===== config.mk =====
export PLATFORM = asap7
export DESIGN_NAME = fpu_wb_pipeline
export DESIGN_NICKNAME = d
export VERILOG_FILES = /design/src/rtl/fpu_wb_pipeline.sv
export SDC_FILE = /design/constraint.sdc
export NUM_CORES = 1
export LEC_CHECK = 0
export ABC_CLOCK_PERIOD_IN_PS = 315
export BUFFER_PORTS_ARGS = -buffer_cell BUFx2_ASAP7_75t_R
export CORE_MARGIN = 2.5
export CORE_UTILIZATION = 54
export CORNER = BC
export DETAILED_ROUTE_END_ITERATION = 12
export PLACE_DENSITY = 0.84
export SYNTH_ARGS = -nofsm -noshare
export SYNTH_HDL_FRONTEND = slang
export SYNTH_SLANG_ARGS = --single-unit

===== constraint.sdc =====
# times in ps, capacitances in fF
create_clock -name clk -period 315 [get_ports clk]
set_input_delay 31.5 -clock clk [delete_from_list [all_inputs] [get_ports clk]]
set_output_delay 31.5 -clock clk [all_outputs]
set_load 10 [all_outputs]

===== src/rtl/fpu_wb_pipeline.sv =====
// fpu_wb_pipeline: in-order write-back pipeline for the float unit.
// Carries each accepted FP instruction through DEPTH stages. Each execution
// unit's result is merged at that unit's latency stage, and a single
// register-file write port is driven from stage DEPTH. RAW hazards against
// in-flight writers stall issue.
// Optional build macro FPU_FWD_EN: forwards ready in-flight results to the
// issue stage, so that a source whose youngest producer has its value does
// not stall.
module fpu_wb_pipeline #(
    parameter int DATA_W     = 32,
    parameter int ADDR_W     = 5,
    parameter int DEPTH      = 5,
    parameter int LAT_CVT    = 1,
    parameter int LAT_LOAD   = 2,
    parameter int LAT_ADDSUB = 3,
    parameter int LAT_MUL    = 5
) (
    input  logic                          clk,
    input  logic                          rst,
    input  logic                          issue_valid,
    output logic                          issue_ready,
    input  logic [2:0]                    issue_op,
    input  logic [ADDR_W-1:0]             issue_rd,
    input  logic [ADDR_W-1:0]             issue_rs1,
    input  logic [ADDR_W-1:0]             issue_rs2,
    input  logic                          issue_rs1_used,
    input  logic                          issue_rs2_used,
    input  logic [DATA_W-1:0]             cvt_data,
    input  logic [DATA_W-1:0]             load_data,
    input  logic [DATA_W-1:0]             addsub_data,
    input  logic [DATA_W-1:0]             mul_data,
    output logic                          wb_en,
    output logic [ADDR_W-1:0]             wb_addr,
    output logic [DATA_W-1:0]             wb_data,
`ifdef FPU_FWD_EN
    output logic                          fwd1_valid,
    output logic [DATA_W-1:0]             fwd1_data,
    output logic                          fwd2_valid,
    output logic [DATA_W-1:0]             fwd2_data,
`endif
    output logic [$clog2(DEPTH+1)-1:0]    inflight
);

    localparam int CNT_W = $clog2(DEPTH + 1);

    localparam logic [2:0] OP_NONE   = 3'd0;
    localparam logic [2:0] OP_CVT    = 3'd1;
    localparam logic [2:0] OP_LOAD   = 3'd2;
    localparam logic [2:0] OP_ADDSUB = 3'd3;
    localparam logic [2:0] OP_MUL    = 3'd4;

    // Every unit must deliver its result somewhere inside the pipeline.
    if (LAT_CVT < 1 || LAT_CVT > DEPTH || LAT_LOAD < 1 || LAT_LOAD > DEPTH ||
        LAT_ADDSUB < 1 || LAT_ADDSUB > DEPTH || LAT_MUL < 1 || LAT_MUL > DEPTH) begin : g_bad_lat
        $error("fpu_wb_pipeline: every LAT_* must lie in 1..DEPTH");
    end

    // Stage state, indexed by stage number 1..DEPTH.
    logic [DEPTH:1]             stg_valid;
    logic [DEPTH:1][2:0]        stg_op;
    logic [DEPTH:1][ADDR_W-1:0] stg_rd;
    logic [DEPTH:1][DATA_W-1:0] stg_data;

    logic [DEPTH:1][DATA_W-1:0] merged;
    logic [DEPTH:1]             writing;
    logic [2:0]                 op_n;
    logic                       accept;
    logic                       stall1, stall2;
    logic [CNT_W-1:0]           nxt_cnt;

    // Undefined opcodes 5-7 behave as "no FP write".
    assign op_n   = (issue_op > OP_MUL) ? OP_NONE : issue_op;
    assign accept = issue_valid && issue_ready;

    // Stage at which an op's result becomes part of the carried data.
    function automatic int lat_of(input logic [2:0] op);
        case (op)
            OP_CVT:    return LAT_CVT;
            OP_LOAD:   return LAT_LOAD;
            OP_ADDSUB: return LAT_ADDSUB;
            OP_MUL:    return LAT_MUL;
            default:   return 0;
        endcase
    endfunction

    // Per-stage data after the unit result merge; feeds the next stage and wb.
    always_comb begin
        merged  = stg_data;
        writing = '0;
        for (int k = 1; k <= DEPTH; k++) begin
            writing[k] = stg_valid[k] && (stg_op[k] != OP_NONE);
            if (stg_op[k] == OP_CVT    && k == LAT_CVT)    merged[k] = cvt_data;
            if (stg_op[k] == OP_LOAD   && k == LAT_LOAD)   merged[k] = load_data;
            if (stg_op[k] == OP_ADDSUB && k == LAT_ADDSUB) merged[k] = addsub_data;
            if (stg_op[k] == OP_MUL    && k == LAT_MUL)    merged[k] = mul_data;
        end
    end

`ifdef FPU_FWD_EN
    logic              f1_hit, f1_rdy, f2_hit, f2_rdy;
    logic [DATA_W-1:0] f1_val, f2_val;

    // Youngest matching writer per source; scan oldest-first so the last hit wins.
    always_comb begin
        f1_hit = 1'b0; f1_rdy = 1'b0; f1_val = '0;
        f2_hit = 1'b0; f2_rdy = 1'b0; f2_val = '0;
        for (int k = DEPTH; k >= 1; k--) begin
            if (writing[k] && stg_rd[k] == issue_rs1) begin
                f1_hit = 1'b1;
                f1_rdy = (k > lat_of(stg_op[k])) || (k == DEPTH);
                f1_val = merged[k];
            end
            if (writing[k] && stg_rd[k] == issue_rs2) begin
                f2_hit = 1'b1;
                f2_rdy = (k > lat_of(stg_op[k])) || (k == DEPTH);
                f2_val = merged[k];
            end
        end
    end

    assign stall1     = issue_rs1_used && f1_hit && !f1_rdy;
    assign stall2     = issue_rs2_used && f2_hit && !f2_rdy;
    assign fwd1_valid = !rst && issue_rs1_used && f1_hit && f1_rdy;
    assign fwd2_valid = !rst && issue_rs2_used && f2_hit && f2_rdy;
    assign fwd1_data  = fwd1_valid ? f1_val : '0;
    assign fwd2_data  = fwd2_valid ? f2_val : '0;
`else
    // Any in-flight writer of a used source blocks issue (regfile has no bypass).
    always_comb begin
        stall1 = 1'b0;
        stall2 = 1'b0;
        for (int k = 1; k <= DEPTH; k++) begin
            if (writing[k] && issue_rs1_used && stg_rd[k] == issue_rs1) stall1 = 1'b1;
            if (writing[k] && issue_rs2_used && stg_rd[k] == issue_rs2) stall2 = 1'b1;
        end
    end
`endif

    // Reset discards everything, so issue is never blocked while it is held.
    assign issue_ready = rst || !(stall1 || stall2);

    assign wb_en   = writing[DEPTH] && !rst;
    assign wb_addr = wb_en ? stg_rd[DEPTH] : '0;
    assign wb_data = wb_en ? merged[DEPTH] : '0;

    // Number of writers that will occupy stages 1..DEPTH after this edge.
    always_comb begin
        nxt_cnt = (accept && op_n != OP_NONE) ? CNT_W'(1) : '0;
        for (int k = 1; k < DEPTH; k++)
            nxt_cnt = nxt_cnt + CNT_W'(writing[k]);
    end

    // Shift every stage forward each cycle; stage 1 takes the issue or a bubble.
    always_ff @(posedge clk) begin
        if (rst) begin
            stg_valid <= '0;
            stg_op    <= '0;
            stg_rd    <= '0;
            stg_data  <= '0;
            inflight  <= '0;
        end else begin
            stg_valid[1] <= accept;
            stg_op[1]    <= accept ? op_n : OP_NONE;
            stg_rd[1]    <= accept ? issue_rd : '0;
            stg_data[1]  <= '0;
            for (int k = 2; k <= DEPTH; k++) begin
                stg_valid[k] <= stg_valid[k-1];
                stg_op[k]    <= stg_op[k-1];
                stg_rd[k]    <= stg_rd[k-1];
                stg_data[k]  <= merged[k-1];
            end
            inflight <= nxt_cnt;
        end
    end

endmodule

# After elaboration in Yosys (flattened, before gate mapping)
# Cells that the tools add are included.
[totals] regBits=208 inputBits=151 elab_cells=94
[classes] add_sub_neg=4 n_lt_le_gt_ge=1 eq_ne=14 n_mux=18 bitwise_logic=1 reduce_logical=39
[op_table] operator="32-bit 2-to-1 mux" n=5
[op_table] operator="5-bit equality test" n=10
[op_table] operator="1-bit logical AND" n=28
[op_table] operator="3-bit nonzero test" n=6
[op_table] operator="1-bit 2-to-1 mux" n=11
[op_table] operator="3-bit by 1-bit adder with 3-bit output" n=2
[op_table] operator="3-bit by 2-bit equality test with 1-bit output (second input constant)" n=2
[op_table] operator="5-bit 2-to-1 mux" n=1
[op_table] operator="2-bit by 1-bit adder with 3-bit output" n=1
[op_table] operator="3-bit by 1-bit equality test with 1-bit output (second input constant)" n=1
[op_table] operator="3-bit equality test (second input constant)" n=1
[op_table] operator="3-bit > comparator (second input constant)" n=1
[op_table] operator="3-bit 2-to-1 mux" n=1
[op_table] operator="1-bit by 1-bit adder with 2-bit output" n=1
[op_table] operator="1-bit logical NOT" n=2
[op_table] operator="1-bit logical OR" n=2
[op_table] operator="2-bit OR reduction" n=1
[op_table] operator="1-bit inverter" n=1

# Logic depth before layout (Yosys ltp)
# Gate-level depths: netlist of run 1.
[depth] ltp_word=19 ltp_mapped=9

# Least setup slack after synthesis of run 1
# OpenSTA, ideal clock, no wires.
[synth_path] kind="register to register" start="register stg_rd[12] (netlist bit)" end="register inflight[1]" t_arrival_ps=246.1 t_required_ps=300.0 setup_slack_ps=53.8 path_stages_with_launch=10 path_buffers=0 period_less_slack_ps=261.2 path_cell_list="DFFHQNx1 -> XNOR2x2 -> OR4x1 -> OR4x1 -> AND3x1 -> OR3x1 -> AND4x1 -> FAx1 -> XOR2x2 -> AND2x2"
[synth_via] elab_chain_len=15
[synth_rtl] item="start, declared" line_no="61" rtl="logic [DEPTH:1][ADDR_W-1:0] stg_rd;"
[synth_rtl] item="start signal, assigned by index" line_no="169" rtl="stg_rd[k] <= stg_rd[k-1];"
[synth_rtl] item="5-bit equality test (on tied branches)" line_no="133, 134"
[synth_rtl] item="1-bit logical AND (on tied branches)" line_no="133, 134"
[synth_rtl] item="1-bit 2-to-1 mux (on tied branches) (3 in series)" line_no="133, 134"
[synth_rtl] item="1-bit logical OR (*)" line_no="140" rtl="assign issue_ready = rst || !(stall1 || stall2);"
[synth_rtl] item="1-bit logical NOT (*)" line_no="140"
[synth_rtl] item="1-bit logical OR (*)" line_no="140"
[synth_rtl] item="1-bit logical AND (*)" line_no="73" rtl="assign accept = issue_valid && issue_ready;"
[synth_rtl] item="1-bit logical AND (*)" line_no="148" rtl="nxt_cnt = (accept && op_n != OP_NONE) ? CNT_W'(1) : '0;"
[synth_rtl] item="1-bit 2-to-1 mux (*)" line_no="148"
[synth_rtl] item="1-bit by 1-bit adder with 2-bit output (*)" line_no="150" rtl="nxt_cnt = nxt_cnt + CNT_W'(writing[k]);"
[synth_rtl] item="2-bit by 1-bit adder with 3-bit output (*)" line_no="150"
[synth_rtl] item="3-bit by 1-bit adder with 3-bit output (*) (2 in series)" line_no="150"
[synth_rtl] item="end signal, assigned" line_no="172" rtl="inflight <= nxt_cnt;"
[synth_rtl] item="end, declared" line_no="41" rtl="output logic [$clog2(DEPTH+1)-1:0] inflight"
# Every way passes the cells marked *; elsewhere a longest branch is shown, timed or not.
# A chain may end at the register's enable or synchronous reset.

# Worst setup path after layout of run 1
[layout_path] start="register stg_rd[11] (netlist bit)" end="output issue_ready"
[layout_via] elab_chain_len=8
[layout_rtl] item="5-bit equality test (on tied branches)" line_no="133, 134"
[layout_rtl] item="1-bit logical AND (on tied branches)" line_no="133, 134"
[layout_rtl] item="1-bit 2-to-1 mux (on tied branches) (3 in series)" line_no="133, 134"
[layout_rtl] item="1-bit logical OR (*)" line_no="140"
[layout_rtl] item="1-bit logical NOT (*)" line_no="140"
[layout_rtl] item="1-bit logical OR (*)" line_no="140"
[layout_rtl] item="end, declared" line_no="21" rtl="output logic issue_ready,"
# Marks and branches as above.

==> results of run 1 <==
[per-layer routing]
layer	wire, µm	GRT usage (%)
M7	0	0
M5	225	5.009
M6	0	0
M4	274	4.244
M3	1166	15.68
M2	807	14.59
[state kept, by name (all words and copies together), names as in the netlist]
| signal | flops |
|---|---|
| stg_op | 15 |
| stg_data | 96 |
| stg_rd | 25 |
| stg_valid | 5 |
| merged | 32 |
| inflight | 3 |
[report_power, final]
group          internal [µW]  switching [µW]
clock network            413             308
logic                    110            64.1
registers                857            8.28
[placed cells by master, fill, tap and decap left out]
cell type and n:
AND2x2 35, AND2x4 5, AND3x1 6, AND3x2 3
AND4x1 1, AND5x2 1, AO21x1 2, AO31x2 4
BUFx10 16, BUFx12 2, BUFx2 384, BUFx24 1
BUFx3 9, BUFx4 1, BUFx4f 1, BUFx6f 3
CKINVDCx5p33 1, DFFHQNx1 176, FAx1 2, INVx1 15
INVx2 1, INVx3 3, INVx5 1, INVx6 1
NAND2x1 97, NOR2x1 78, OA211x2 96, OA22x2 2
OR2x2 1, OR3x1 10, OR3x2 3, OR4x1 12
XNOR2x1 8, XNOR2x2 43, XOR2x2 1
[repair_timing]
item,CTS,global route
resized for setup,0,1
hold buffers,151,39
setup buffers,0,3
hold endpoints to repair,105,38
setup endpoints to repair,0,33
[through the flow]
stage,setup slack [ps],utilization (%),std cells
after floorplan,53.84,-,645
after global placement,45.46,63.89,901
after detailed placement,42.58,63.89,901
after CTS,2.001,73.02,1081
after global routing,0.6522,74.77,1123
final,6.344,74.77,1123
[area by class of cell]
class	count	share of cell area [%]
Timing Repair Buffer	394	21.77
Inverter	16	0.5350
Clock inverter	6	0.5677
Tap cell	98	2.140
Sequential cell	176	38.43
Clock buffer	23	3.396
Multi-Input combinational cell	410	33.16
[path summary, 6_finish.rpt]
path,slack [ps],depth (start not counted),endpoint,from
setup / recovery,6,7,issue_ready,stg_rd[11]
hold / removal,1,3,stg_rd[20],rst
setup reg to reg,49,9,inflight[1],stg_rd[11]
hold reg to reg,30,1,stg_data[154],merged[122]
[cell families (layout without fill, tap and decap cells)]
group | Yosys count | count (layout) | share of synthesized area (%)
flip-flops | 176 | 176 | 51.64
buffers and inverters | 59 | 439 | 3.858
XOR/XNOR | 52 | 52 | 8.508
adder cells (fa/ha/maj) | 2 | 2 | 0.4107
AND/OR/NAND/NOR | 252 | 252 | 22.91
AO/OA/AOI/OAI | 104 | 104 | 12.67
[tightest hold or removal path: cells and delay by family]
family	cells	cell delay (ps)
buf+inv	2	31
simple gates	1	10
==> results by group, run 1 <==
Clock tree
  – TritonCTS clock tree: done
  – Clock Sinks: 176
  – Worst-path clk slew: 12 ps
  – CTS Buffer Depth: 2
  – Root buffer cell: BUFx4
  – Clock buffer count from CTS: 17
  – H-tree depth: 4
  – Clk Latency, worst-skew pair: about 64 ps

Logic synthesis
  – Synth top area share: 51.64%
  – Top FF cell, synth: DFFHQNx1
  – Sequential element share of the synthesized area: approximately 52%
  – Commonest cells post-synth: 176 x DFFHQNx1, 97 x NAND2x1, 96 x OA211x2
  – Yosys cell types: 22
  – Synth Instances: 645
  – Post-Syn Area: 99.39 µm²
  – Syn_area_per_cell: between 0.15 and 0.2 µm²
  – Warnings from Yosys: 1
  – Largest cells by area after synthesis: DFFHQNx1 52%, OA211x2 11%, NAND2x1 8.5%
  – Most frequent cell after synthesis: DFFHQNx1
  – Ys async rst share: 0%
  – Largest area contributor in the netlist: DFFHQNx1
  – Yosys reg bits: between 150 and 200
  – Post-Syn Nets: 798

Critical path
  – CP dominant cell by count: OR4x1
  – Critical-path cell list: XNOR2x2 > OR4x1 > OR4x1 > AND3x1 > OR3x1 > AND2x2 > BUFx2
  – Arrival @ worst endpoint: around 280 ps
  – Worst EP required: 284 ps
  – Highest-delay cell along the critical path: DFFHQNx1
  – Crit-path max cell delay: between 40 and 50 ps
  – CP Max Fanout: 3
  – Worst Path Buf+Inv: 1
  – Crit Path Class: flip-flop to output port
  – Endpoint class of the critical path: output port
  – Top delay family on crit path: simple AND/OR/NAND/NOR gates
  – Startpoint types: flip-flop

Global route
  – Overall routing resource usage: 8.023%
  – Gr ovfl total: 0
  – Largest net degree at the start of global routing: 67
  – Vias in the first global route: 6832
  – First-pass GRT wire length: between 3000 and 4000 µm

Placement
  – Area after DPL: 114.1 µm²
  – Port buffer count: 192
  – GP Congestion: 0.5893
  – Detailed-placement wirelength estimate: 1712 µm

Finish
  – Nets: 1168
  – Register area: around 51 µm²
  – Fin area: 133.5 µm²
  – Area growth, synth to finish: 34.35%
  – Diodes inserted: 0
  – Fill cells: between 600 and 700
  – Footprint of the multi-input gates: 44.28 µm²
  – Share of layout cells above drive strength 1: 60.29%

STA
  – Total Negative Setup Slacks: 0 ps
  – Fin. Hold Viols: 0
  – Period utilization: 97.99%
  – Final setup fails: 0
  – Worst-Margin Slew: approximately 110 ps
  – Final worst path period need: between 300 and 400 ps
  – Rel. slew slack: 66.62%
  – Worst Clk Skew: 5.236 ps
  – Final Max Tran Viols: 0
  – Max Clock Freq: 3240 MHz
  – Worst hold slack: 1.468 ps
  – RSZ-0062 raised after global routing: no

Worst hold path
  – Worst Hold Class: input port to flip-flop

Detailed routing
  – DRT iter0 DRCs: 162
  – Wire per inst: 2.201 µm
  – Detailed Routing Iterations Pass 1: 4
  – Number of nets still failing antenna checks after routing: 0
  – Routed vias/inst: 6.394
  – DR vias: 7181
  – Routed WL: 2472 µm
  – DR DRC count: 0

Floorplanning
  – Die Y: about 19 µm
  – IO Pins: between 150 and 200
  – Die area: 344.7 µm²
  – Starting density of the core: ~56%
  – Die width: about 19 µm
  – Row count: 49
  – Core Footprint: between 150 and 200 µm²

Run
  – Max Cap Violations: 0

Power
  – VDD IR max: ~4.7 mV
  – LEAKAGE: between 0.08 and 0.09 µW
  – Pwr Density: roughly 13000 nW/µm²
  – Tot Pwr: 1760 µW

Outcome
  – Outcome: finished, final reports clean
No activity file was read; power rests on OpenSTA's default activity.
==> run 2, diff against run 1 <==
--- a/config.mk
+++ b/config.mk
@@ -5,7 +5,7 @@
 export SDC_FILE = /design/constraint.sdc
 export NUM_CORES = 1
 export LEC_CHECK = 0
-export ABC_CLOCK_PERIOD_IN_PS = 315
+export ABC_CLOCK_PERIOD_IN_PS = 310
 export BUFFER_PORTS_ARGS = -buffer_cell BUFx2_ASAP7_75t_R
 export CORE_MARGIN = 2.5
 export CORE_UTILIZATION = 54
==> constraint.sdc (replaced) <==
# times in ps, capacitances in fF
create_clock -name clk -period 310 [get_ports clk]
set_input_delay 31 -clock clk [delete_from_list [all_inputs] [get_ports clk]]
set_output_delay 31 -clock clk [all_outputs]
set_load 10 [all_outputs]
==> results by group, run 2 (same netlist as run 1, synthesis figures left out) <==
Outcome
  – Outcome: finished, final reports clean

Finish
  – Diodes inserted: 0 (unchanged)
  – Nets: 1189 (+1.8%)
  – Fin util: 76.04% (+1.3 points)
  – Area growth, synth to finish: 36.64%
  – Largest register FFs: 96 (unchanged)
  – Commonest non-fill, non-tap cell in the layout: BUFx2
  – Most flops, register: stg_data
  – Share of layout cells above drive strength 1: 61.20% (+0.91 points)
  – Commonest non-fill, non-tap cells in the layout: 401 x BUFx2, 176 x DFFHQNx1, 97 x NAND2x1
  – Fin cells: 1147 (+2.1%)

Run
  – Max Cap Violations: 0 (unchanged)

Clock tree
  – Clk Latency, worst-skew pair: 64 ps (about the same)
  – Root buffer cell: BUFx4
  – CTS Buffer Depth: 2 (unchanged)
  – Clock buffer count from CTS: 17 (unchanged)
  – Clock Sinks: 176 (unchanged)
  – TritonCTS clock tree: done
  – Worst-path clk slew: 14 ps (about the same)
  – H-tree depth: 4 (unchanged)

Worst hold path
  – Worst Hold Class: input port to flip-flop

Global route
  – Largest net degree at the start of global routing: 67 (unchanged)
  – Overall routing resource usage: 8.442% (+0.42 points)
  – Vias in the first global route: 6985 (+2.2%)
  – First-pass GRT wire length: 3657 µm (+4.6%)
  – Gr ovfl total: 0 (unchanged)

STA
  – Rel. slew slack: 49.99% (-17 points)
  – Worst hold slack: 1.741 ps (+0.2734 ps)
  – Final worst path period need: 306.1 ps
  – Fin. Hold Viols: 0 (unchanged)
  – Worst Clk Skew: 5.229 ps (-0.007200 ps)
  – Period utilization: 98.74%
  – Final WS setup: 3.917 ps (-2.427 ps)
  – Final Max Tran Viols: 0 (unchanged)
  – Final setup fails: 0 (unchanged)
  – Max Clock Freq: 3267 MHz
  – Worst-Margin Slew: 160.0 ps (+53.22 ps)

Detailed routing
  – DR vias: 7353 (+2.4%)
  – Routed vias/inst: 6.411 (+0.25%)
  – DR DRC count: 0 (unchanged)
  – Number of nets still failing antenna checks after routing: 0 (unchanged)
  – Routed WL: 2618 µm (+5.9%)
  – DRT iter0 DRCs: 207 (+28%)
  – Detailed Routing Iterations Pass 1: 4 (unchanged)
  – Wire per inst: 2.282 µm (+3.7%)

Critical path
  – Crit Path Class: flip-flop to output port
  – Endpoint class of the critical path: output port
  – Worst EP required: 279 ps (-4 ps)
  – FF-to-FF setup slack: 38 ps (-11 ps)
  – Startpoint types: flip-flop
  – Worst Path Buf+Inv: 1 (unchanged)
  – Top delay family on crit path: simple AND/OR/NAND/NOR gates
  – Arrival @ worst endpoint: 275 ps (-2 ps)
  – Crit-path max cell delay: 45 ps (-3 ps)
  – CP dominant cell by count: OR4x1
  – Highest-delay cell along the critical path: DFFHQNx1
  – CP Max Fanout: 3 (unchanged)
  – Critical-path cell list: XNOR2x2 > OR4x1 > OR4x1 > AND3x1 > OR3x1 > AND2x2 > BUFx3

Placement
  – Pre-CTS setup slack: 37.72 ps (-4.865 ps)
  – Port buffer count: 192 (unchanged)
  – GP Congestion: 0.5869 (-0.41%)
  – Detailed-placement wirelength estimate: 1710 µm (-0.16%)
  – Placed cell count: 900 (-0.11%)

Floorplanning
  – Core Footprint: 178.6 µm² (unchanged)
  – Starting density of the core: 55.65% (unchanged)
  – IO Pins: 193 (unchanged)
  – Die Y: 18.57 µm (unchanged)
  – Die width: 18.57 µm (unchanged)
  – Die area: 344.7 µm² (unchanged)
  – Row count: 49 (unchanged)

Power
  – LEAKAGE: 0.08666 µW (+2.3%)
  – Pwr Density: 13710 nW/µm² (+4.0%)
  – VDD IR max: 5.054 mV (+7.1%)
  – Tot Pwr: 1862 µW (+5.8%)
==> run 2: where the power goes <==
group	total [µW]	switching [µW]	leakage [µW]	internal [µW]
clock network	800	333	0.00532	467
logic	184	67.8	0.0524	116
registers	879	8.63	0.0290	871
total	1860	409	0.0867	1450
==> run 2: worst paths after layout <==
path / depth (start not counted) / end / start
hold reg to reg: 1 / stg_data[144] / merged[112]
hold / removal: 3 / merged[123] / addsub_data[27]
setup reg to reg: 9 / inflight[1] / stg_rd[13]
setup / recovery: 7 / issue_ready / stg_rd[13]
==> run 2: layout make-up <==
| cell class | count | area [µm²] |
|---|---|---|
| clock buffers | 26 | 5.088 |
| clock inverters | 6 | 0.8602 |
| fillers | 712 | 42.79 |
| inverters | 16 | 0.7144 |
| multi-input cells | 410 | 44.28 |
| flip-flops and latches | 176 | 51.32 |
| well taps | 98 | 2.858 |
| repair buffers | 415 | 30.69 |
==> run 2: worst min-delay path, delay by kind of cell <==
family	cells	cell delay (ps)
AO/OA/AOI/OAI	1	21
buffers and inverters	2	23
==> run 2: per-layer routing <==
| layer | vias to the layer above | global-route usage (%) | wire length [µm] | part of all wire [%] |
|---|---|---|---|---|
| M2 | 3735 | 15.27 | 835 | 32 |
| M4 | 166 | 3.973 | 286 | 11 |
| M1 | 2908 | - | - | - |
| M5 | 0 | 5.893 | 283 | 11 |
| M3 | 544 | 16.49 | 1212 | 46 |
| M7 | - | 0 | 0 | 0 |
| M6 | 0 | 0 | 0 | 0 |
==> run 2: repair_timing <==
action | 4_1_cts | 5_1_grt
setup buffers | 0 | 5
endpoints found under the setup margin | 30 | 1
hold endpoints to repair | 105 | 43
gates resized for setup | 1 | 1
hold buffers | 167 | 43
==> run 2: stage by stage <==
step	TNS [ps]	instance area, µm²
6_report	0	135.8
5_1_grt	-2.121	135.8
4_1_cts	0	132.2
3_5_place_dp	0	114.1
3_3_place_gp	0	114.1
2_1_floorplan	0	99.39
==> run 3, diff against run 2 <==
==> config.mk (replaced) <==
export PLATFORM = asap7
export DESIGN_NAME = fpu_wb_pipeline
export DESIGN_NICKNAME = d
export VERILOG_FILES = /design/src/rtl/fpu_wb_pipeline.sv
export SDC_FILE = /design/constraint.sdc
export NUM_CORES = 1
export LEC_CHECK = 0
export ABC_AREA = 1
export ABC_CLOCK_PERIOD_IN_PS = 310
export BUFFER_PORTS_ARGS = -buffer_cell BUFx2_ASAP7_75t_R
export CORE_MARGIN = 1.5
export CORE_UTILIZATION = 55
export CORNER = BC
export DETAILED_ROUTE_END_ITERATION = 12
export PLACE_DENSITY = 0.85
export SYNTH_ARGS = -nofsm -noshare
export SYNTH_HDL_FRONTEND = slang
export SYNTH_SLANG_ARGS = --single-unit
==> results by group, run 3 <==
Outcome
  – Outcome: finished, final reports clean

Critical path
  – Startpoint types: flip-flop
  – Reg2Reg Depth: 12 (+3)
  – Crit Path Class: flip-flop to output port
  – Crit path from: stg_op[12]
  – Critical-path cell list: AND2x2 > AOI21x1 > AND2x2 > INVx1 > NOR2x1 > BUFx2
  – Arrival @ worst endpoint: 261 ps (-14 ps)
  – Endpoint class of the critical path: output port
  – Crit-path max cell delay: 44 ps (about the same)
  – Critical Path End: wb_addr[2]
  – Critical R2R Capture: inflight[1]
  – Reg-to-Reg Start: stg_rd[20]
  – CP Max Fanout: 34 (+31)
  – Highest-delay cell along the critical path: AND2x2
  – FF-to-FF setup slack: 56 ps (+18 ps)
  – Worst EP required: 279 ps (about the same)
  – CP dominant cell by count: AND2x2

Power
  – Seq pwr share: 47.7% (+0.5 points)
  – Pwr Density: 13280 nW/µm² (-3.1%)
  – Switching Fraction: 22.25% (+0.29 points)
  – Internal power: 1427 µW (-1.8%)
  – LEAKAGE: 0.08890 µW (+2.6%)
  – Combinational power share: 9.7% (-0.2 points)
  – Switch Pwr: 408.4 µW (-0.14%)
  – VDD IR max: 5.300 mV (+4.9%)
  – Clock network power share: 42.5% (-0.4 points)

STA
  – Final worst path period need: 291.9 ps (-14.16 ps)
  – Worst-Margin Slew: 127.7 ps (-32.33 ps)
  – Fin. Hold Viols: 0 (unchanged)
  – RSZ-0062 raised after global routing: no
  – Total Negative Setup Slacks: 0 ps (unchanged)
  – Final WS setup: 18.07 ps (+14.16 ps)
  – Final setup fails: 0 (unchanged)
  – Rel. slew slack: 60.09% (+10 points)
  – Max Clock Freq: 3426 MHz (+4.8%)
  – Worst Clk Skew: 3.643 ps (-1.586 ps)
  – Final Max Tran Viols: 0 (unchanged)
  – Period utilization: 94.17% (-4.6 points)

Global route
  – M4 Usage GRT: 3.600% (-0.37 points)
  – Most used routing layer: M2
  – Global Route M3 Usage: 18.29% (+1.8 points)
  – Gr ovfl total: 0 (unchanged)
  – Largest net degree at the start of global routing: 65 (-3.0%)
  – Vias in the first global route: 6853 (-1.9%)
  – Overall routing resource usage: 9.403% (+0.96 points)
  – GR Util M2: 19.05% (+3.8 points)
  – First-pass GRT wire length: 3385 µm (-7.4%)

Logic synthesis
  – Largest cells by area after synthesis: DFFHQNx1 49%, NOR2x1 14%, AND2x2 8.4%
  – Yosys cell types: 20 (-9.1%)
  – Ys async rst share: 0% (unchanged)
  – Top FF cell, synth: DFFHQNx1
  – Warnings from Yosys: 1 (unchanged)
  – Synth Instances: 737 (+14%)
  – Most frequent cell after synthesis: DFFHQNx1
  – Synth top area share: 48.79% (-2.8 points)
  – Sequential element share of the synthesized area: 48.79% (-2.8 points)
  – Post-Syn Area: 105.2 µm² (+5.8%)
  – Post-Syn Nets: 890 (+12%)
  – Commonest cells post-synth: 176 x DFFHQNx1, 167 x NOR2x1, 101 x AND2x2
  – Largest area contributor in the netlist: DFFHQNx1
  – Yosys reg bits: 176 (unchanged)
  – Syn_area_per_cell: 0.1427 µm² (-7.4%)

Finish
  – Most flops, register: stg_data
  – Commonest non-fill, non-tap cells in the layout: 368 x BUFx2, 176 x DFFHQNx1, 167 x NOR2x1
  – Share of layout cells above drive strength 1: 54.06% (-7.1 points)
  – Fill cells: 789 (+11%)
  – Fin area: 138.2 µm² (+1.8%)
  – Register area: 51.32 µm² (unchanged)
  – Footprint of the multi-input gates: 49.60 µm² (+12%)
  – Commonest non-fill, non-tap cell in the layout: BUFx2
  – Area growth, synth to finish: 31.39%
  – Largest register FFs: 96 (unchanged)
  – Nets: 1237 (+4.0%)
  – Diodes inserted: 0 (unchanged)

Placement
  – GP Congestion: 0.5932 (+1.1%)
  – Pre-CTS setup slack: 58.49 ps (+20.78 ps)
  – Area after DPL: 119.7 µm² (+4.9%)
  – Detailed-placement wirelength estimate: 1507 µm (-12%)
  – Port buffer count: 192 (unchanged)

Detailed routing
  – Wire per inst: 1.861 µm (-18%)
  – Number of nets still failing antenna checks after routing: 0 (unchanged)
  – DRT iter0 DRCs: 182 (-12%)
  – Routed vias/inst: 5.938 (-7.4%)
  – DR vias: 7108 (-3.3%)
  – Routed WL: 2228 µm (-15%)
  – DR DRC count: 0 (unchanged)
  – Detailed Routing Iterations Pass 1: 4 (unchanged)

Clock tree
  – Clk Latency, worst-skew pair: 62 ps (-3 ps)
  – CTS Buffer Depth: 2 (unchanged)
  – Clock buffer count from CTS: 17 (unchanged)
  – Post-CTS Setup Inserts: 0 (unchanged)
  – Worst-path clk slew: 13 ps (about the same)
  – Clock Sinks: 176 (unchanged)
  – TritonCTS clock tree: done
  – H-tree depth: 4 (unchanged)
  – Root buffer cell: BUFx4

Floorplanning
  – Starting density of the core: 56.59% (+0.94 points)
  – Core Footprint: 185.9 µm² (+4.1%)
  – Die Y: 16.83 µm (-9.4%)
  – IO Pins: 193 (unchanged)
  – Die area: 283.2 µm² (-18%)
  – Row count: 50 (+2.0%)
  – Die width: 16.83 µm (-9.4%)

Run
  – Max Cap Violations: 0 (unchanged)

Worst hold path
  – Worst Hold Class: input port to flip-flop
-- run 3: cell types whose count changed after synthesis, sizes merged, moves of 12 or more --
cell,change
OR4,-12
XOR2,+30
AND2,+61
OA211,-64
NAND3,+12
NOR2,+89
XNOR2,-30
NAND2,-55
AO21,+62
-- run 3: worst max-delay path: cells and delay by family (launching register included) --
family	cells	cell delay, ps
AND/OR/NAND/NOR	3	74
flip-flops	1	39
buffers and inverters	2	64
AO/OA/AOI/OAI	1	16
-- run 3: cell type report --
type	count	area share, %
multi-input combinational	491	35.89
clock buffer	24	3.481
timing repair buffer	373	19.88
tap	100	2.110
sequential	176	37.13
inverter	25	0.7911
clock inverter	8	0.7173
-- run 3: metrics by stage --
stage	total power (µW)	utilization, %	hold WS (ps)	std cells
finish	1836	74.35	1.117	1197
global route	1872	74.35	-0.1688	1197
CTS	1832	73.67	0.02783	1181
detailed placement	1031	64.39	33.07	992
global placement	1030	64.39	32.91	992
floorplan	981.6	-	32.84	737
-- run 3: repair_timing --
item	4_1_cts	5_1_grt
hold buffers	157	16
endpoints found under the setup margin	0	4
endpoints found under the hold margin	109	16
gates resized for setup	0	1
-- run 3: worst min-delay path by stage --
stage / from / to / slack [ps] / cells after the start
5_1_grt: addsub_data[26] / merged[122] / -0.2 / 3
4_1_cts: addsub_data[21] / merged[117] / 0.03 / 3
3_3_place_gp: merged[121] / stg_data[153] / 33 / 1
2_1_floorplan: merged[96] / stg_data[128] / 33 / 1
6_report: issue_op[2] / stg_op[2] / 1 / 4
3_5_place_dp: merged[103] / stg_data[135] / 33 / 1
-- run 3: routing by layer --
metal / part of all wire (%) / routed length (µm) / vias to the layer above
M2: 35 / 787 / 3551
M4: 9.8 / 219 / 138
M7: 0 / 0 / -
M6: 0 / 0 / 0
M1: - / - / 2999
M3: 47 / 1048 / 418
M5: 7.8 / 173 / 2
-- run 3: power groups by stage --
stage / Sequential [µW] / Clock [µW] / Combinational [µW]
after global routing: 876 / 811 / 185
final: 876 / 781 / 179
after floorplan: 903 / 0 / 78.8
after global placement: 903 / 0 / 127
after CTS: 876 / 785 / 171
after detailed placement: 904 / 0 / 128
-- run 3: logic make-up (layout without fill, tap and decap cells) --
kind of cell,Yosys count,in the layout,share of synthesized area [%]
simple gates,333,333,28.93
compound gates,104,104,9.757
buf+inv,70,430,4.200
flops,176,176,48.79
xor+xnor,52,52,7.942
fa+ha+maj,2,2,0.3881
